**config.mk**
```make
export PLATFORM = asap7
export DESIGN_NAME = pipe_hazard_ctrl_flat
export DESIGN_NICKNAME = d
export VERILOG_FILES = /design/src/rtl/pipe_hazard_ctrl_if.sv /design/src/rtl/pipe_hazard_ctrl.sv /design/src/flat_wrapper.sv
export SDC_FILE = /design/constraint.sdc
export NUM_CORES = 1
export LEC_CHECK = 0
export BUFFER_PORTS_ARGS = -buffer_cell BUFx2_ASAP7_75t_R
export CAP_MARGIN = 25
export CORE_ASPECT_RATIO = 1.4
export CORE_MARGIN = 3
export CORE_UTILIZATION = 50
export CORNER = BC
export DETAILED_ROUTE_END_ITERATION = 8
export PLACE_DENSITY = 0.76
export SKIP_LAST_GASP = 1
export SYNTH_ARGS = -nofsm -noshare
export SYNTH_HDL_FRONTEND = slang
export SYNTH_SLANG_ARGS = --single-unit
```
**constraint.sdc**
```tcl
# times in ps, capacitances in fF
create_clock -name clk -period 281 [get_ports clk]
set_input_delay 42.15 -clock clk [delete_from_list [all_inputs] [get_ports clk]]
set_output_delay 42.15 -clock clk [all_outputs]
set_load 2 [all_outputs]
```
**src/rtl/pipe_hazard_ctrl_if.sv**
```systemverilog
// Bundle of control/decode signals between the datapath and the pipeline
// hazard controller. The datapath side uses the master modport, the
// controller uses the slave modport.
interface pipe_hazard_ctrl_if #(
    parameter int STAGES     = 4,
    parameter int REG_ADDR_W = 3,
    parameter int CNT_W      = 16
);
    logic                  fetch_valid_i;
    logic [REG_ADDR_W-1:0] dec_src_a_i;
    logic                  dec_use_a_i;
    logic [REG_ADDR_W-1:0] dec_src_b_i;
    logic                  dec_use_b_i;
    logic [REG_ADDR_W-1:0] dec_dst_i;
    logic                  dec_wr_i;
    logic                  redirect_i;
    logic                  ext_stall_i;
    logic [STAGES-2:0]     stage_valid_o;
    logic [STAGES-1:0]     stage_en_o;
    logic                  pc_load_o;
    logic                  hazard_o;
    logic                  fwd_a_o;
    logic                  fwd_b_o;
    logic [CNT_W-1:0]      stall_cnt_o;
    logic [CNT_W-1:0]      flush_cnt_o;

    modport master (
        output fetch_valid_i, dec_src_a_i, dec_use_a_i, dec_src_b_i,
               dec_use_b_i, dec_dst_i, dec_wr_i, redirect_i, ext_stall_i,
        input  stage_valid_o, stage_en_o, pc_load_o, hazard_o, fwd_a_o,
               fwd_b_o, stall_cnt_o, flush_cnt_o
    );

    modport slave (
        input  fetch_valid_i, dec_src_a_i, dec_use_a_i, dec_src_b_i,
               dec_use_b_i, dec_dst_i, dec_wr_i, redirect_i, ext_stall_i,
        output stage_valid_o, stage_en_o, pc_load_o, hazard_o, fwd_a_o,
               fwd_b_o, stall_cnt_o, flush_cnt_o
    );
endinterface

```
**src/rtl/pipe_hazard_ctrl.sv**
```systemverilog
// Pipeline control: per-stage valid/destination tracking, RAW hazard
// detection against older stages, bubble insertion, redirect flush and
// external-memory freeze, plus saturating stall/flush counters.
// Optional macro PIPE_FWD_EN: writeback-stage producers are bypassed
// (fwd_a_o/fwd_b_o) instead of stalling.
module pipe_hazard_ctrl #(
    parameter int STAGES     = 4,
    parameter int REG_ADDR_W = 3,
    parameter int CNT_W      = 16
) (
    input logic                clk,
    input logic                reset,
    pipe_hazard_ctrl_if.slave  bus
);

    typedef enum logic [1:0] {
        M_ADVANCE,
        M_BUBBLE,
        M_FLUSH,
        M_FREEZE
    } mode_t;

`ifdef PIPE_FWD_EN
    // The writeback stage is bypassed, so it never causes a stall.
    localparam int STALL_TOP = STAGES - 2;
`else
    // No RF write-through: the writeback stage still has to drain.
    localparam int STALL_TOP = STAGES - 1;
`endif

    logic [STAGES-1:1]     v;
    logic                  wr  [1:STAGES-1];
    logic [REG_ADDR_W-1:0] dst [1:STAGES-1];

    logic [CNT_W-1:0]      stall_cnt;
    logic [CNT_W-1:0]      flush_cnt;

    logic                  match_a;
    logic                  match_b;
    logic                  hazard;
    mode_t                 mode;

    function automatic logic [CNT_W-1:0] sat_inc(input logic [CNT_W-1:0] c);
        return (&c) ? c : c + 1'b1;
    endfunction

    // Compare decode sources against every older in-flight producer.
    always_comb begin
        match_a = 1'b0;
        match_b = 1'b0;
        for (int j = 2; j <= STALL_TOP; j++) begin
            if (v[j] && wr[j] && (dst[j] == bus.dec_src_a_i)) match_a = 1'b1;
            if (v[j] && wr[j] && (dst[j] == bus.dec_src_b_i)) match_b = 1'b1;
        end
        hazard = v[1] & ((bus.dec_use_a_i & match_a) | (bus.dec_use_b_i & match_b));
    end

    // Select the cycle mode by priority and derive the register enables.
    always_comb begin
        mode          = M_ADVANCE;
        bus.stage_en_o = '1;
        bus.pc_load_o  = 1'b0;
        if (bus.ext_stall_i) begin
            mode           = M_FREEZE;
            bus.stage_en_o = '0;
        end else if (bus.redirect_i) begin
            mode          = M_FLUSH;
            bus.pc_load_o = 1'b1;
        end else if (hazard) begin
            mode              = M_BUBBLE;
            bus.stage_en_o[0] = 1'b0;
            bus.stage_en_o[1] = 1'b0;
        end
    end

    // Advance, bubble or clear the per-stage tracking state and counters.
    always_ff @(posedge clk) begin
        if (!reset) begin
            v         <= '0;
            stall_cnt <= '0;
            flush_cnt <= '0;
            for (int k = 1; k <= STAGES - 1; k++) begin
                wr[k]  <= 1'b0;
                dst[k] <= '0;
            end
        end else begin
            case (mode)
                M_FREEZE: ;
                M_FLUSH: begin
                    v         <= '0;
                    flush_cnt <= sat_inc(flush_cnt);
                end
                M_BUBBLE, M_ADVANCE: begin
                    // Stage-2 fields come straight from decode at the 1->2 transfer.
                    dst[2] <= bus.dec_dst_i;
                    wr[2]  <= bus.dec_wr_i;
                    for (int k = 3; k <= STAGES - 1; k++) begin
                        v[k]   <= v[k-1];
                        wr[k]  <= wr[k-1];
                        dst[k] <= dst[k-1];
                    end
                    if (mode == M_BUBBLE) begin
                        v[2]      <= 1'b0;
                        stall_cnt <= sat_inc(stall_cnt);
                    end else begin
                        v[1]   <= bus.fetch_valid_i;
                        wr[1]  <= bus.dec_wr_i;
                        dst[1] <= bus.dec_dst_i;
                        v[2]   <= v[1];
                    end
                end
                default: ;
            endcase
        end
    end

    assign bus.stage_valid_o = v;
    assign bus.hazard_o      = hazard;
    assign bus.stall_cnt_o   = stall_cnt;
    assign bus.flush_cnt_o   = flush_cnt;

`ifdef PIPE_FWD_EN
    assign bus.fwd_a_o = v[1] & bus.dec_use_a_i & v[STAGES-1] & wr[STAGES-1]
                         & (dst[STAGES-1] == bus.dec_src_a_i) & ~match_a;
    assign bus.fwd_b_o = v[1] & bus.dec_use_b_i & v[STAGES-1] & wr[STAGES-1]
                         & (dst[STAGES-1] == bus.dec_src_b_i) & ~match_b;
`else
    assign bus.fwd_a_o = 1'b0;
    assign bus.fwd_b_o = 1'b0;
`endif

endmodule

```
**src/flat_wrapper.sv**
```systemverilog
// flat-port wrapper written by rule: the top's interface ports become plain ports
module pipe_hazard_ctrl_flat 
#(
    parameter int STAGES     = 4,
    parameter int REG_ADDR_W = 3,
    parameter int CNT_W      = 16
)
  (clk, reset, bus_fetch_valid_i, bus_dec_src_a_i, bus_dec_use_a_i, bus_dec_src_b_i, bus_dec_use_b_i, bus_dec_dst_i, bus_dec_wr_i, bus_redirect_i, bus_ext_stall_i, bus_stage_valid_o, bus_stage_en_o, bus_pc_load_o, bus_hazard_o, bus_fwd_a_o, bus_fwd_b_o, bus_stall_cnt_o, bus_flush_cnt_o);
  pipe_hazard_ctrl_if #(.STAGES(STAGES), .REG_ADDR_W(REG_ADDR_W), .CNT_W(CNT_W)) bus_i ();
  input logic clk;
  input logic reset;
  input wire logic [$bits(bus_i.fetch_valid_i)-1:0] bus_fetch_valid_i;
  input wire logic [$bits(bus_i.dec_src_a_i)-1:0] bus_dec_src_a_i;
  input wire logic [$bits(bus_i.dec_use_a_i)-1:0] bus_dec_use_a_i;
  input wire logic [$bits(bus_i.dec_src_b_i)-1:0] bus_dec_src_b_i;
  input wire logic [$bits(bus_i.dec_use_b_i)-1:0] bus_dec_use_b_i;
  input wire logic [$bits(bus_i.dec_dst_i)-1:0] bus_dec_dst_i;
  input wire logic [$bits(bus_i.dec_wr_i)-1:0] bus_dec_wr_i;
  input wire logic [$bits(bus_i.redirect_i)-1:0] bus_redirect_i;
  input wire logic [$bits(bus_i.ext_stall_i)-1:0] bus_ext_stall_i;
  output wire logic [$bits(bus_i.stage_valid_o)-1:0] bus_stage_valid_o;
  output wire logic [$bits(bus_i.stage_en_o)-1:0] bus_stage_en_o;
  output wire logic [$bits(bus_i.pc_load_o)-1:0] bus_pc_load_o;
  output wire logic [$bits(bus_i.hazard_o)-1:0] bus_hazard_o;
  output wire logic [$bits(bus_i.fwd_a_o)-1:0] bus_fwd_a_o;
  output wire logic [$bits(bus_i.fwd_b_o)-1:0] bus_fwd_b_o;
  output wire logic [$bits(bus_i.stall_cnt_o)-1:0] bus_stall_cnt_o;
  output wire logic [$bits(bus_i.flush_cnt_o)-1:0] bus_flush_cnt_o;
  assign bus_i.fetch_valid_i = bus_fetch_valid_i;
  assign bus_i.dec_src_a_i = bus_dec_src_a_i;
  assign bus_i.dec_use_a_i = bus_dec_use_a_i;
  assign bus_i.dec_src_b_i = bus_dec_src_b_i;
  assign bus_i.dec_use_b_i = bus_dec_use_b_i;
  assign bus_i.dec_dst_i = bus_dec_dst_i;
  assign bus_i.dec_wr_i = bus_dec_wr_i;
  assign bus_i.redirect_i = bus_redirect_i;
  assign bus_i.ext_stall_i = bus_ext_stall_i;
  assign bus_stage_valid_o = bus_i.stage_valid_o;
  assign bus_stage_en_o = bus_i.stage_en_o;
  assign bus_pc_load_o = bus_i.pc_load_o;
  assign bus_hazard_o = bus_i.hazard_o;
  assign bus_fwd_a_o = bus_i.fwd_a_o;
  assign bus_fwd_b_o = bus_i.fwd_b_o;
  assign bus_stall_cnt_o = bus_i.stall_cnt_o;
  assign bus_flush_cnt_o = bus_i.flush_cnt_o;
  pipe_hazard_ctrl #(.STAGES(STAGES), .REG_ADDR_W(REG_ADDR_W), .CNT_W(CNT_W)) u_core (.clk(clk), .reset(reset), .bus(bus_i));
endmodule
```
**asap7_excerpts/config.mk**
```make
# Excerpt of asap7/config.mk
# The design's config.mk overrides what is set with ?=.
export DONT_USE_CELLS          = *x1p*_ASAP7* *xp*_ASAP7*
export DONT_USE_CELLS          += SDF* ICG*
export IO_PLACER_H             ?= M4
export IO_PLACER_V             ?= M5
export MIN_ROUTING_LAYER       ?= M2
export MIN_CLK_ROUTING_LAYER   ?= M4
export MAX_ROUTING_LAYER       ?= M7
```
**asap7_excerpts/tech.lef**
```lef
# Excerpt of asap7/lef/asap7_tech_1x_201209.lef
LAYER M2
  TYPE ROUTING ;
  DIRECTION HORIZONTAL ;
  WIDTH 0.018 ;
  PITCH 0.045 0.036 ;
END M2
LAYER M3
  TYPE ROUTING ;
  DIRECTION VERTICAL ;
  PITCH 0.036 ;
  WIDTH 0.018 ;
END M3
LAYER M4
  TYPE ROUTING ;
  DIRECTION HORIZONTAL ;
  PITCH 0.048 ;
  WIDTH 0.024 ;
END M4
LAYER M5
  TYPE ROUTING ;
  DIRECTION VERTICAL ;
  PITCH 0.048 ;
  WIDTH 0.024 ;
END M5
LAYER M6
  TYPE ROUTING ;
  DIRECTION HORIZONTAL ;
  PITCH 0.064 ;
  WIDTH 0.032 ;
END M6
LAYER M7
  TYPE ROUTING ;
  DIRECTION VERTICAL ;
  PITCH 0.064 ;
  WIDTH 0.032 ;
  TYPE ROUTING ;
  DIRECTION VERTICAL ;
END M7
# Excerpt of asap7/lef/asap7sc7p5t_28_R_1x_220121a.lef
SITE asap7sc7p5t
  CLASS CORE ;
  SIZE 0.054 BY 0.270 ;
END asap7sc7p5t
```
**asap7_excerpts/setRC.tcl**
```tcl
# Excerpt of asap7/setRC.tcl
# kohm/um and fF/um, for estimates until the routed wires are extracted.
set_layer_rc -layer M2 -resistance 4.62311E-02 -capacitance 1.84542E-01
set_layer_rc -layer M3 -resistance 3.63251E-02 -capacitance 1.53955E-01
set_layer_rc -layer M4 -resistance 2.03083E-02 -capacitance 1.89434E-01
set_layer_rc -layer M5 -resistance 1.93005E-02 -capacitance 1.71593E-01
set_layer_rc -layer M6 -resistance 1.18619E-02 -capacitance 1.76146E-01
set_layer_rc -layer M7 -resistance 1.25311E-02 -capacitance 1.47030E-01
set_wire_rc -signal -resistance 3.23151E-02 -capacitance 1.73323E-01
set_wire_rc -clock -resistance 5.13971E-02 -capacitance 1.44549E-01
```
**asap7_excerpts/cells.lib**
```liberty
/* An excerpt, not the whole library; the values are those that the flow read. Cells: for some kinds
   of gate, the type with the most total area after synthesis of run 1. It also covers part of the
   worst setup path after layout of run 1. Some of that path's arcs have their delay table, with
   only the index points near the path's slews and loads. Of an arc's conditions, only those that
   set its delay on the path are kept. Further tables are examples, with their first few index
   points only. Units and nominal conditions, the same in each file, are given once. Other cells,
   attributes and tables are omitted. */
/* asap7/lib/NLDM/asap7sc7p5t_AO_RVT_FF_nldm_211120.lib.gz */
library (asap7sc7p5t_AO_RVT_FF_nldm_211120) {
  delay_model : table_lookup;
  capacitive_load_unit (1,ff);
  leakage_power_unit : "1pW";
  time_unit : "1ps";
  voltage_unit : "1V";
  nom_temperature : 0;
  nom_voltage : 0.77;
  operating_conditions (PVT_0P77V_0C) {
    process : 1;
    temperature : 0;
    voltage : 0.77;
  }
  lu_table_template (delay_template_7x7_x1) {
    variable_1 : input_net_transition;
    variable_2 : total_output_net_capacitance;
  }
  cell (AO21x1_ASAP7_75t_R) {
    area : 0.08748;
    pin (Y) {
      direction : output;
      function : "(A1 * A2) + (B)";
      max_capacitance : 46.08;
      timing () {
        related_pin : "A1";
        timing_sense : positive_unate;
        timing_type : combinational;
        cell_fall (delay_template_7x7_x1) {
          index_1 ("10, 20");
          index_2 ("0.72, 1.44");
          values ( \
            "15.7496, 17.9323", \
            "18.6259, 20.8265" \
          );
        }
      }
    }
    pin (A1) {
      direction : input;
      capacitance : 0.620008;
    }
    pin (A2) {
      direction : input;
      capacitance : 0.634173;
    }
    pin (B) {
      direction : input;
      capacitance : 0.634463;
    }
  }
}
/* asap7/lib/NLDM/asap7sc7p5t_INVBUF_RVT_FF_nldm_220122.lib.gz */
library (asap7sc7p5t_INVBUF_RVT_FF_nldm_211120) {
  lu_table_template (delay_template_7x7_x1) {
    variable_1 : input_net_transition;
    variable_2 : total_output_net_capacitance;
  }
  cell (BUFx2_ASAP7_75t_R) {
    area : 0.0729;
    pin (Y) {
      direction : output;
      function : "A";
      max_capacitance : 92.16;
      timing () {
        related_pin : "A";
        timing_sense : positive_unate;
        timing_type : combinational;
        cell_rise (delay_template_7x7_x1) {
          index_1 ("5, 10, 20, 40");
          index_2 ("1.44, 2.88");
          values ( \
            "12.833, 15.1458", \
            "14.375, 16.6819", \
            "17.1077, 19.4002", \
            "20.8177, 23.184" \
          );
        }
      }
    }
    pin (A) {
      direction : input;
      capacitance : 0.577042;
    }
  }
  cell (INVx1_ASAP7_75t_R) {
    area : 0.04374;
    leakage_power () {
      value : 32.6162;
    }
    pin (Y) {
      direction : output;
      function : "!A";
      max_capacitance : 46.08;
    }
    pin (A) {
      direction : input;
      capacitance : 0.683716;
    }
  }
}
/* asap7/lib/NLDM/asap7sc7p5t_SIMPLE_RVT_FF_nldm_211120.lib.gz */
library (asap7sc7p5t_SIMPLE_RVT_FF_nldm_250407) {
  lu_table_template (delay_template_7x7) {
    variable_1 : input_net_transition;
    variable_2 : total_output_net_capacitance;
  }
  cell (AND2x2_ASAP7_75t_R) {
    area : 0.08748;
    pin (Y) {
      direction : output;
      function : "(A * B)";
      max_capacitance : 92.16;
      timing () {
        related_pin : "A";
        timing_sense : positive_unate;
        timing_type : combinational;
        cell_fall (delay_template_7x7) {
          index_1 ("5, 10");
          index_2 ("1.44, 2.88, 5.76");
          values ( \
            "14.7889, 17.0451, 20.8803", \
            "16.4898, 18.7461, 22.5859" \
          );
        }
      }
    }
    pin (A) {
      direction : input;
      capacitance : 0.565527;
    }
    pin (B) {
      direction : input;
      capacitance : 0.577011;
    }
  }
  cell (NOR2x1_ASAP7_75t_R) {
    area : 0.08748;
    pin (Y) {
      direction : output;
      function : "(!A * !B)";
      max_capacitance : 46.08;
      timing () {
        related_pin : "B";
        timing_sense : negative_unate;
        timing_type : combinational;
        cell_rise (delay_template_7x7) {
          index_1 ("5, 10");
          index_2 ("0.72, 1.44, 2.88");
          values ( \
            "5.97304, 7.93538, 11.7201", \
            "7.35075, 9.4301, 13.2457" \
          );
        }
      }
    }
    pin (A) {
      direction : input;
      capacitance : 1.08944;
    }
    pin (B) {
      direction : input;
      capacitance : 1.10419;
    }
  }
  cell (OR3x1_ASAP7_75t_R) {
    area : 0.08748;
    cell_leakage_power : 72.8067;
    leakage_power () {
      value : 72.8067;
    }
    pin (Y) {
      direction : output;
      function : "(A) + (B) + (C)";
      max_capacitance : 46.08;
    }
    pin (A) {
      direction : input;
      capacitance : 0.653695;
    }
    pin (B) {
      direction : input;
      capacitance : 0.613187;
    }
    pin (C) {
      direction : input;
      capacitance : 0.646268;
    }
  }
  cell (OR5x1_ASAP7_75t_R) {
    area : 0.11664;
    pin (Y) {
      direction : output;
      function : "(A) + (B) + (C) + (D) + (E)";
      max_capacitance : 46.08;
      timing () {
        related_pin : "E";
        timing_sense : positive_unate;
        timing_type : combinational;
        cell_fall (delay_template_7x7) {
          index_1 ("5, 10");
          index_2 ("0.72, 1.44, 2.88, 5.76");
          values ( \
            "31.5083, 34.6834, 39.835, 48.3359", \
            "32.3439, 35.5111, 40.6736, 49.1681" \
          );
        }
      }
    }
    pin (A) {
      direction : input;
      capacitance : 0.56734;
    }
    pin (B) {
      direction : input;
      capacitance : 0.522478;
    }
    pin (C) {
      direction : input;
      capacitance : 0.520474;
    }
    pin (D) {
      direction : input;
      capacitance : 0.52088;
    }
    pin (E) {
      direction : input;
      capacitance : 0.561649;
    }
  }
  cell (XNOR2x2_ASAP7_75t_R) {
    area : 0.16038;
    cell_leakage_power : 154.365;
    leakage_power () {
      value : 154.365;
    }
    pin (Y) {
      direction : output;
      function : "(A * B) + (!A * !B)";
      max_capacitance : 92.16;
      timing () {
        related_pin : "A";
        timing_sense : negative_unate;
        timing_type : combinational;
        when : "!B";
        cell_fall (delay_template_7x7) {
          index_1 ("20, 40");
          index_2 ("1.44, 2.88");
          values ( \
            "28.2334, 30.7988", \
            "31.4746, 34.0404" \
          );
        }
      }
    }
    pin (A) {
      direction : input;
      capacitance : 1.08224;
    }
    pin (B) {
      direction : input;
      capacitance : 1.01434;
    }
  }
}
/* asap7/lib/NLDM/asap7sc7p5t_SEQ_RVT_FF_nldm_220123.lib */
library (asap7sc7p5t_SEQ_RVT_FF_nldm_220123) {
  lu_table_template (delay_template_7x7) {
    variable_1 : input_net_transition;
    variable_2 : total_output_net_capacitance;
  }
  power_lut_template (passive_power_template_7x1) {
    variable_1 : input_transition_time;
  }
  cell (DFFHQNx1_ASAP7_75t_R) {
    area : 0.2916;
    leakage_power () {
      value : 150.698;
    }
    pin (QN) {
      direction : output;
      function : "IQN";
      max_capacitance : 46.08;
      timing () {
        related_pin : "CLK";
        timing_sense : non_unate;
        timing_type : rising_edge;
        cell_rise (delay_template_7x7) {
          index_1 ("10, 20, 40");
          index_2 ("2.88, 5.76");
          values ( \
            "44.0722, 53.2093", \
            "46.6707, 55.7888", \
            "50.3807, 59.4977" \
          );
        }
      }
    }
    pin (CLK) {
      direction : input;
      capacitance : 0.52201;
      internal_power () {
        when : "(!D * !QN)";
        fall_power (passive_power_template_7x1) {
          index_1 ("5, 10, 20");
          values ( \
            "0.729938, 0.724046, 0.718802" \
          );
        }
      }
    }
    pin (D) {
      direction : input;
      capacitance : 0.62135;
    }
    ff (IQN,IQNN) {
      clocked_on : "CLK";
      next_state : "!D";
    }
  }
}
```
# Word-level counts from Yosys, hierarchy flattened
# Memory sizes are Yosys's and may differ from the RTL's.
# Cells that the tools add are included.
word_totals:
  register_bits: 35
  latchBits: 0
  mem_bits_rw: 12
  mem_bits_ro: 0
  in_bits: 17
  out_inout_bits: 43
  wordCells: 71
  mem_count: 2
mem_list:
  columns: ["memory", "depth", "word_bits", "rd", "rd_clocked_by_memory_dff", "wr", "line_no", "source"]
  rows:
  - ["u_core.dst", 3, 3, 2, 0, 3, "pipe_hazard_ctrl.sv:33", "logic [REG_ADDR_W-1:0] dst [1:STAGES-1];"]
  - ["u_core.wr", 3, 1, 2, 0, 3, "pipe_hazard_ctrl.sv:32", "logic wr [1:STAGES-1];"]
op_classes:
  addsub: 2
  mul: 0
  div_mod_pow: 0
  magnitude_cmp: 0
  n_eq_ne: 7
  n_shift: 0
  muxes: 30
  bitwise_logic: 12
  reduce_logical: 14
ops:
  columns: ["op", "count"]
  rows:
  - ["16-bit by 1-bit adder with 16-bit output, second input constant", 2]
  - ["16-bit AND reduction", 2]
  - ["1-bit two-way mux", 20]
  - ["3-bit equality test", 4]
  - ["2-bit two-way mux", 6]
  - ["3-bit two-way mux", 3]
  - ["1-bit bitwise OR", 7]
  - ["1-bit logical AND", 6]
  - ["3-bit one-hot mux with 2 select lines", 1]
  - ["2-bit AND reduction", 2]
  - ["1-bit AND", 3]
  - ["3-bit AND reduction", 1]
  - ["2-bit by 1-bit equality test with 1-bit output, second input constant", 1]
  - ["2-bit equality test, second input constant", 1]
  - ["2-bit logical NOT", 1]
  - ["2-bit != test, second input constant", 1]
  - ["1-bit NOT", 2]
  - ["2-bit nonzero test", 1]
  - ["2-bit OR reduction", 1]

# Depth between registers and ports, before layout
# Gate-level depths: netlist of run 1.
# An unclocked memory read counts as a cell.
depth:
  ltp_word: 17
  mapped_depth: 8
  depth_no_buf: 6

# Worst setup path before layout of run 1
# OpenSTA, ideal clock, no wires.
synth_timing:
  path_kind: "flip-flop to flip-flop"
  from: "register, netlist name u_core.dst[1][3]"
  to: "register u_core.stall_cnt[12], in the netlist u_core.bus.stall_cnt_o[12]"
  setup_ps: 15.2
  arrival_ps: 203.2
  t_required_ps: 265.8
  path_slack_ps: 62.6
  stages_incl_launch_ff: 8
  path_buffers: 1
  cell_sequence: "DFFHQNx1 -> XNOR2x2 -> OR5x1 -> AO221x2 -> NAND2x2 -> BUFx6f -> AO21x1 -> AND3x2"
synth_rtl:
  columns: ["element", "line_no", "source"]
  rows:
  - ["to (signal assigned)", "pipe_hazard_ctrl.sv:104", "stall_cnt <= sat_inc(stall_cnt);"]
  - ["to (decl)", "pipe_hazard_ctrl.sv:35", "logic [CNT_W-1:0] stall_cnt;"]

# Cells and area after synthesis of run 1, for the excerpt's cell types
synth_cells_by_type:
  columns: ["cell", "count", "area_um2"]
  rows:
  - ["DFFHQNx1", 43, 12.539]
  - ["XNOR2x2", 16, 2.566]
  - ["INVx1", 45, 1.968]
  - ["OR3x1", 22, 1.925]
  - ["AO21x1", 15, 1.312]
  - ["OR5x1", 8, 0.933]
  - ["BUFx2", 10, 0.729]
  - ["AND2x2", 8, 0.700]
  - ["NOR2x1", 7, 0.612]
  - ["types not in the excerpt (21)", 92, 9.696]
  - ["total", 266, 32.980]

# Worst setup path after layout of run 1, arc by arc
# Loads are pin plus wire capacitance. Wire resistance can move a delay away from a plain table lookup.
layout_path_start:
  path_kind: "flip-flop to output port"
  launch_clk_at_ps: 38.8
layout_path_arcs:
  columns: ["cell", "pins", "edges", "input_wire_delay_ps", "in_slew_ps", "fanout", "load_cap_fF", "arc_delay_ps"]
  rows:
  - ["DFFHQNx1", "CLK to QN", "rise to rise", 0.0, 27.4, 3, 3.71, 50.6]
  - ["XNOR2x2", "A to Y", "rise to fall", 0.3, 31.3, 1, 0.75, 28.8]
  - ["OR5x1", "E to Y", "fall to fall", 0.1, 7.1, 3, 2.16, 37.5]
  - ["AO21x1", "A1 to Y", "fall to fall", 0.1, 19.6, 1, 0.63, 18.2]
  - ["AND2x2", "A to Y", "fall to fall", 0.0, 6.9, 2, 2.20, 16.4]
  - ["NOR2x1", "B to Y", "fall to rise", 0.4, 9.5, 1, 0.69, 7.1]
  - ["BUFx2", "A to Y", "rise to rise", 0.1, 11.0, 1, 2.29, 15.8]
layout_path_end:
  arrival_ps: 214.7
  t_required_ps: 238.8
  path_slack_ps: 24.1

==> out/results.ini, run 1 <==
[timing]
fmax_mhz=3893
slew_headroom=0.7067
setup_viol=0
report.final.slew_viol_count=0
finClkSkew_ps=3.674
hold_viol=0
max_slew.worst_pin.slew_ps=93.87
finalSetupTns_ps=0
fin_crit_sh=0.9141
rsz0062_at_grt=false
period_minus_slack_ps=256.9
hold_slack_ps=20.76

[power]
vdd_ir_drop_max_v=0.004375
internal_power_w=0.0003563
leakagePower_nw=24.47
p_sw_frac=0.2202
pwr-share-comb=0.091
p_seq_frac=0.521
power.switching_w=0.0001006
power_frac_clock=0.388
p_per_area_nw_per_um2=11690

[die]
rows=34
die_area_um2=200.8
core-area_um2=62.46
die_y_um=15.61
die_width_um=12.86
ioPinCount=60
start_util=0.5280

[global_routing]
grt_max_degree=39
grt_usage=0.04409
grt_pass1_vias=2374
grt_first_pass_wirelength_mm=1.140
grt_overflow_total=0

[logic_synthesis]
synthMostInstantiatedCell=INVx1
synth_area_leaders=DFFHQNx1 (38%), XNOR2x2 (7.8%), INVx1 (6.0%)
synth.distinct_cells=30
synth_top_area_share=0.3802
synth_ff_type=DFFHQNx1
netlist_top_cells_count=INVx1 (45), DFFHQNx1 (43), OR3x1 (22), NAND2x1 (18)
yosysTopAreaCell=DFFHQNx1
netlist_instances=266
synthArstFlopShare=0
synthesis.area_um2=32.98
ys_seq_area_frac=0.3802
ys_ff_latch=43
synth-warning-count=1
avgSynthCellArea_um2=0.1240

[cts]
clockRootBuffer=BUFx2
clock_sinks=43
cts_resized=0
cts_tree=built
htreeDepth=2
clkLatencyLatePin_ps=40
ctsHoldBuffers=0
post-cts-setup-buffer-count=0
cts_buffers=5
cts_buffer_depth=2
path_clk_slew_ps=27

[layout]
multi_input_area_um2=17.09
fillerInstances=358
fin_util=0.6256
drive_gt1_frac=0.3868
antenna_cells=0
final_nets=334
area_growth_pct=18.48
ff_latch_area_um2=12.54

[route]
finalWirelength_um=739
post-route-drc-count=0
viasPerCell=6.352
final_antenna_net_count=0
wl_per_cell_um=1.915
dr.pass1.iters=3
drtIter0Drc=71
route.vias.total=2452

[hold_path]
min_to=u_core.wr[1][0]
min_path_cells=2
hp-start=bus_dec_wr_i
worstHoldPathType=input pin to flop

[run]
drv_cap=0

[placement]
portBuffers=57
dpl.hpwl_um=605.1
gp_congestion=0.5393

[critical_path]
critical_path.slowest_cell=DFFHQNx1
required_ps=239
endpoint_kind=output port
timing.rr.end=u_core.bus.stall_cnt_o[15]
worstSetupPathType=flop to output port
path_cells=XNOR2x2 > OR5x1 > AO21x1 > AND2x2 > NOR2x1 > BUFx2
critPathMaxStageDelay_ps=51
start_kind=flop
reg2reg_slack_ps=43
path_max_fanout=3
r2r_cells=6
cp.arrival_ps=215
r2r-start=u_core.dst[1][5]

[status]
outcome=finished, final reports clean

stage by stage:
step	cells	power [W]	instance area, um2	setup WS (ps)
2_1_floorplan	267	0.0002799	33.02	62.59
3_3_place_gp	378	0.0002887	37.97	40.70
3_5_place_dp	378	0.0002890	37.97	38.45
4_1_cts	386	0.0004594	39.07	21.53
5_1_grt	386	0.0004684	39.07	15.80
6_report	386	0.0004570	39.07	24.14
registers in the layout (all words and copies together), names as in the netlist:
| register | cells |
|---|---|
| u_core.wr | 2 |
| u_core.bus.flush_cnt_o | 16 |
| u_core.dst | 6 |
| u_core.bus.stage_valid_o | 3 |
| u_core.bus.stall_cnt_o | 16 |
power groups by stage:
stage          Sequential, W  Clock (W)  Combinational, W
2_1_floorplan       0.000247          0         0.0000331
3_3_place_gp        0.000247          0         0.0000413
3_5_place_dp        0.000247          0         0.0000417
4_1_cts             0.000238   0.000179         0.0000418
5_1_grt             0.000239   0.000186         0.0000434
6_report            0.000238   0.000177         0.0000416
cells by family after synthesis:
kind of cell,synth area share
AOI/OAI and AO/OA,0.1711
xor gates and xnor gates,0.07781
buffers and inverters,0.1004
DFF,0.3802
other,0.001326
and+or+nand+nor,0.2692
layer usage:
metal	vias to the layer above	routed length, um	GRT usage
M7	-	0	0
M5	0	40	0.01663
M6	0	0	0
M2	1288	227	0.07281
M4	36	99	0.03327
M3	134	372	0.09253
M1	994	-	-
cell usage in the layout (no fill, tap or decap), types with 2 or more instances in the layout:
master and count:
AND2x2 8, AND3x2 5, AND3x1 12, OAI21x1 6, DFFHQNx1 43, OR4x1 7
AOI21x1 2, OR5x1 8, NOR2x1 7, INVx1 45, NAND2x1 18, OR3x1 22
OA21x2 4, TIELOx1 2, AO221x2 2, BUFx2 63, XNOR2x2 16, AO21x1 15
OA211x2 16, AND4x1 2, OR2x2 4, AOI211x1 2
worst max-delay path by stage:
stage / cells after the start / endpoint / from
after floorplan: 7 / u_core.bus.stall_cnt_o[12] / u_core.dst[1][3]
after global placement: 7 / u_core.bus.stall_cnt_o[14] / bus_ext_stall_i
after detailed placement: 7 / u_core.bus.stall_cnt_o[14] / bus_ext_stall_i
after CTS: 6 / bus_hazard_o / u_core.dst[1][5]
after global routing: 6 / bus_hazard_o / u_core.dst[1][5]
final: 6 / bus_hazard_o / u_core.dst[1][3]
layout make-up:
type,instances,share of cell area
clock buffers,8,0.02836
inverters,46,0.05187
multi-input cells,161,0.4373
flip-flops and latches,43,0.3209
well taps,68,0.05075
tie cells,2,0.002239
repair buffers,58,0.1086
worst max-delay path: cells and delay by family, from the launching register on:
kind / cells / cell delay (ps)
buffers and inverters: 1 / 16
AO/OA/AOI/OAI: 1 / 18
XOR/XNOR: 1 / 29
AND/OR/NAND/NOR: 3 / 61
flip-flops: 1 / 51
No activity file was read; power rests on OpenSTA's default activity.
==> inputs of run 2 (changes only) <==
ABC_AREA = 1   (was not set)
CORE_MARGIN = not set   (was 3)
PLACE_DENSITY = 0.73   (was 0.76)
REMOVE_ABC_BUFFERS = 1   (was not set)
==> run 2 against run 1 <==
- routed wire length rose by 7.0%
- synthesized cell count rose by 36%
- sequential power barely moved
- critical path depth rose by 1
- combinational power rose by 58%
- first-iteration DRC count fell by 37%
- non-clock buffer count rose by 6
- worst hold slack got worse by 13 ps
- count of clock-buffer cells in the layout fell by 2
- final cell count rose by 30%
- clock power fell by 11%
- sequential share of layout area fell by 8.3 points
- critical path type unchanged
- critical endpoint unchanged
- largest power group unchanged
==> out/results.ini, run 2 <==
[route]
route.vias.total=2934
final_antenna_net_count=0
post-route-drc-count=0
viasPerCell=5.833
drtIter0Drc=45
finalWirelength_um=791
dr.pass1.iters=3
wl_per_cell_um=1.573

[global_routing]
grt_pass1_vias=2947
gr-max-usage-layer=M3
grt_usage=0.07539
globalRoutem3Util=0.1652
grt_overflow_total=0
grt_first_pass_wirelength_mm=1.313
grt_max_degree=20
grt.m2_usage=0.1503
grt_use_m4=0.02390

[cts]
htreeDepth=2
cts_buffers=5
clkLatencyLatePin_ps=44
cts_resized=0
clock_sinks=43
path_clk_slew_ps=21
clockRootBuffer=BUFx4
ctsHoldBuffers=0
cts_buffer_depth=2
post-cts-setup-buffer-count=0
cts_tree=built

[logic_synthesis]
yosysTopAreaCell=DFFHQNx1
synth_xor_area_frac=0.1355
avgSynthCellArea_um2=0.1272
synth-warning-count=1
synth_compound_area_frac=0.1892
ys_seq_area_frac=0.2716
ys_ff_latch=43
synth_comb_area_leader=simple AND/OR/NAND/NOR gates
synth_ff_type=DFFHQNx1
synth_top_area_share=0.2716
synth.distinct_cells=33
netlist_top_cells_count=INVx1 (46), NOR2x1 (44), DFFHQNx1 (43), NAND2x1 (37), AOI21x1 (31)
synth-simple-area-share=0.3102
netlist_instances=363
synth_area_leaders=DFFHQNx1 (27%), XOR2x2 (9.4%), NOR2x1 (8.3%)
synthesis.area_um2=46.16
synthMostInstantiatedCell=INVx1
synth_fa_ha_area_frac=0
synthArstFlopShare=0

[timing]
slew_headroom=0.7222
rsz0062_at_grt=false
report.final.slew_viol_count=0
hold_viol=0
finClkSkew_ps=2.839
max_slew.worst_pin.slew_ps=88.91
fmax_mhz=3998
finalSetupTns_ps=0
period_minus_slack_ps=250.1
setup_viol=0
fin_crit_sh=0.8900

[critical_path]
start_kind=flop
worstSetupPathType=flop to output port
reg2reg_slack_ps=58
path_max_fanout=5
cp.arrival_ps=208
required_ps=239
endpoint_kind=output port

[power]
vdd_ir_drop_max_v=0.002849
p_per_area_nw_per_um2=8728
leakagePower_nw=32.60

[placement]
gp_congestion=0.5497
placed_cells=495
dpl.hpwl_um=648.8
portBuffers=57

[die]
rows=41
die_area_um2=135.3
die_y_um=13.37
ioPinCount=60
start_util=0.5182
die_width_um=10.12
core-area_um2=89.07

[layout]
final_common_cell=BUFx2
final_cell_mix=BUFx2 (57), INVx1 (46), NOR2x1 (44)
antenna_cells=0
area_growth_pct=14.12
final_nets=437
stdcell_count=503
drive_gt1_frac=0.3587

[hold_path]
worstHoldPathType=input pin to flop

[status]
outcome=finished, final reports clean

[run]
drv_cap=0

[run 2: changes by cell type after synthesis, moves of 14 or more]
cell | before | now
OR3x1 | 22 | 1
AO21x1 | 15 | 1
OA211x2 | 16 | 0
XOR2x2 | 0 | 27
AOI21x1 | 2 | 31
NOR2x1 | 7 | 44
NAND2x1 | 18 | 37
NAND3x1 | 0 | 22
OAI21x1 | 6 | 27
[run 2: cell families (layout without fill, tap and decap cells)]
logic type / after synthesis / count (layout)
AOI/OAI and AO/OA: 73 / 73
xor gates and xnor gates: 39 / 39
buffers and inverters: 72 / 129
DFF: 43 / 43
other: 1 / 2
and+or+nand+nor: 135 / 135
[run 2: per-layer routing]
layer | up-vias | wire (um)
M1 | 1247 | -
M7 | - | 0
M5 | 0 | 27
M6 | 0 | 0
M4 | 33 | 55
M3 | 95 | 419
M2 | 1559 | 288
[run 2: layout make-up]
cell class | instances | area [um2]
Tap cell | 82 | 2.391
Sequential cell | 43 | 12.54
Multi-Input combinational cell | 247 | 29.31
Clock inverter | 2 | 0.1750
Clock buffer | 6 | 0.7436
Fill cell | 543 | 36.39
Inverter | 57 | 2.668
Timing Repair Buffer | 64 | 4.768
Tie cell | 2 | 0.08748
[run 2: worst max-delay path, cell delays in order, from the launching register on]
cell and delay [ps]:
DFFHQNx1 54, XOR2x2 28, NAND2x1 9, NOR2x1 12, OAI21x1 14, NAND2x1 13, AND2x2 18, BUFx2 15
[run 2: per-stage QoR]
step / utilization / total power (W) / worst slack [ps] / cell area (um2) / hold WS, ps
5_1_grt: 0.5914 / 0.0004712 / 22.80 / 52.68 / 6.277
3_5_place_dp: 0.5811 / 0.0003128 / 55.04 / 51.76 / 39.89
2_1_floorplan: - / 0.0002929 / 32.22 / 44.60 / 36.93
6_report: 0.5914 / 0.0004598 / 30.91 / 52.68 / 8.223
3_3_place_gp: 0.5811 / 0.0003124 / 58.18 / 51.76 / 39.30
4_1_cts: 0.5914 / 0.0004628 / 28.91 / 52.68 / 7.755
[run 2: path summary, 6_finish.rpt]
kind | to | depth (start not counted) | from
min | u_core.dst[1][2] | 2 | bus_dec_dst_i[2]
max | bus_hazard_o | 7 | u_core.dst[1][5]
max reg2reg | u_core.bus.stall_cnt_o[4] | 9 | u_core.bus.stall_cnt_o[0]
min reg2reg | u_core.bus.stall_cnt_o[12] | 1 | u_core.bus.stall_cnt_o[12]
[run 2: power by group]
| group | leakage, nW | internal [W] | switching, W |
|---|---|---|---|
| Combinational | 24.8 | 0.0000313 | 0.0000344 |
| Clock | 0.739 | 0.0000717 | 0.0000852 |
| Sequential | 7.08 | 0.000233 | 0.00000429 |
==> inputs of run 3 (changes only) <==
ABC_AREA = not set   (was 1)
CORE_UTILIZATION = 55   (was 50)
PLACE_DENSITY = 0.82   (was 0.73)
==> run 3 against run 2 <==
- sequential power about the same
- combinational power down 36%
- clock skew up 1.0 ps
- setup slack worse by 8.3 ps
- highest routed layer unchanged
==> out/results.ini, run 3 (synthesis gave the netlist of run 1 again) <==
[timing]
report.final.slew_viol_count=0
slew_headroom=0.7025
setup_viol=0
hold_viol=0
fmax_mhz=3871
finClkSkew_ps=3.870
max_slew.worst_pin.slew_ps=95.19
fin_crit_sh=0.9194
period_minus_slack_ps=258.4
rsz0062_at_grt=false
finalSetupTns_ps=0

[global_routing]
grt_first_pass_wirelength_mm=1.003
grt_usage=0.08265
grt_pass1_vias=2482
grt_max_degree=39
grt_overflow_total=0

[cts]
clockRootBuffer=BUFx2
cts_tree=built
clock_sinks=43
cts_resized=0
cts_buffer_depth=2
ctsHoldBuffers=0
clkLatencyLatePin_ps=41
cts_buffers=5
path_clk_slew_ps=28
htreeDepth=2
post-cts-setup-buffer-count=0

[route]
route.vias.total=2437
viasPerCell=6.313
dr.pass1.iters=4
post-route-drc-count=0
drtIter0Drc=71
finalWirelength_um=596
wl_per_cell_um=1.544
final_antenna_net_count=0

[critical_path]
start_kind=flop
critical_path.slowest_cell=DFFHQNx1
critPathMaxStageDelay_ps=51
path_cells=XNOR2x2 > OR5x1 > AO21x1 > AND2x2 > NOR2x1 > BUFx2
endpoint_kind=output port
worstSetupPathType=flop to output port
required_ps=239
path_max_fanout=3
cp.arrival_ps=216

[die]
core-area_um2=57.74
start_util=0.5712
ioPinCount=60
die_y_um=11.16
rows=33
die_area_um2=95.37
die_width_um=8.544

[layout]
final_common_cell=BUFx2
area_growth_pct=17.86
final_area_um2=38.87
final_cell_mix=BUFx2 (62), INVx1 (45), DFFHQNx1 (43)
final_nets=336
fillerInstances=337
drive_gt1_frac=0.3906
antenna_cells=0

[power]
p_per_area_nw_per_um2=10720
leakagePower_nw=24.29
p_seq_frac=0.572
power.switching_w=0.0001009
vdd_ir_drop_max_v=0.002931
power_frac_clock=0.327
pwr-share-comb=0.101
internal_power_w=0.0003158
p_sw_frac=0.2422

[placement]
place_area_um2=38.08
portBuffers=57
dpl.hpwl_um=474.5
gp_congestion=0.5395

[hold_path]
worstHoldPathType=input pin to flop

[run]
drv_cap=0

[status]
outcome=finished, final reports clean

==> run 3: cell types whose count changed in the layout (fill, tap and decap cells not counted), moves of 9 or more <==
cell	delta
AO21x1	+14
OAI21x1	-21
INVx2	-9
NAND3x1	-22
OA211x2	+16
AOI21x1	-29
NOR2x1	-37
XOR2x2	-27
NAND2x1	-19
OR3x1	+21
==> run 3: stage by stage <==
stage / power [W] / worst slack, ps / std cells / hold WS (ps) / util
after floorplan: 0.0002738 / 54.73 / 252 / 35.38 / -
after global placement: 0.0002890 / 45.22 / 378 / 36.27 / 0.6596
after detailed placement: 0.0002895 / 42.88 / 378 / 36.97 / 0.6596
after CTS: 0.0004187 / 22.38 / 386 / 20.56 / 0.6732
after global routing: 0.0004280 / 16.59 / 386 / 18.62 / 0.6732
final: 0.0004167 / 22.64 / 386 / 20.53 / 0.6732
==> run 3: path summary, 6_finish.rpt <==
kind / start / endpoint / slack [ps] / depth (start not counted)
worst max-delay path: u_core.dst[1][3] / bus_hazard_o / 23 / 6
worst min-delay path: bus_dec_wr_i / u_core.wr[1][0] / 21 / 2
worst max register to register: u_core.dst[1][2] / u_core.bus.stall_cnt_o[15] / 44 / 6
worst min register to register: u_core.bus.stall_cnt_o[15] / u_core.bus.stall_cnt_o[15] / 38 / 1
==> run 3: layout make-up <==
cell class	count	area, um2	share of cell area
clock buffers	7	0.7144	0.01838
clock inverters	1	0.07290	0.001875
inverters	46	2.027	0.05214
multi-input cells	161	17.09	0.4396
flip-flops and latches	43	12.54	0.3226
well taps	66	1.925	0.04951
tie cells	2	0.08748	0.002251
repair buffers	60	4.418	0.1137
==> run 3: metal layers <==
| metal | GRT usage | routed length, um | vias to the layer above | share of wire |
|---|---|---|---|---|
| M1 | - | - | 998 | - |
| M2 | 0.1502 | 197 | 1270 | 0.33 |
| M7 | 0 | 0 | - | 0 |
| M4 | 0.03213 | 57 | 34 | 0.096 |
| M6 | 0 | 0 | 0 | 0 |
| M5 | 0.03321 | 29 | 0 | 0.049 |
| M3 | 0.1841 | 311 | 135 | 0.52 |
==> run 3: worst max-delay path, delay by kind of cell, from the launching register on <==
kind,cells,cell delay (ps)
simple gates,3,62
buf+inv,1,16
flops,1,51
compound gates,1,18
xor+xnor,1,29
==> run 3: power groups by stage <==
stage	Sequential, W	Clock (W)	Combinational, W
after floorplan	0.000247	0	0.0000269
after global placement	0.000247	0	0.0000415
after detailed placement	0.000247	0	0.0000421
after CTS	0.000238	0.000138	0.0000422
after global routing	0.000239	0.000145	0.0000440
final	0.000238	0.000136	0.0000420
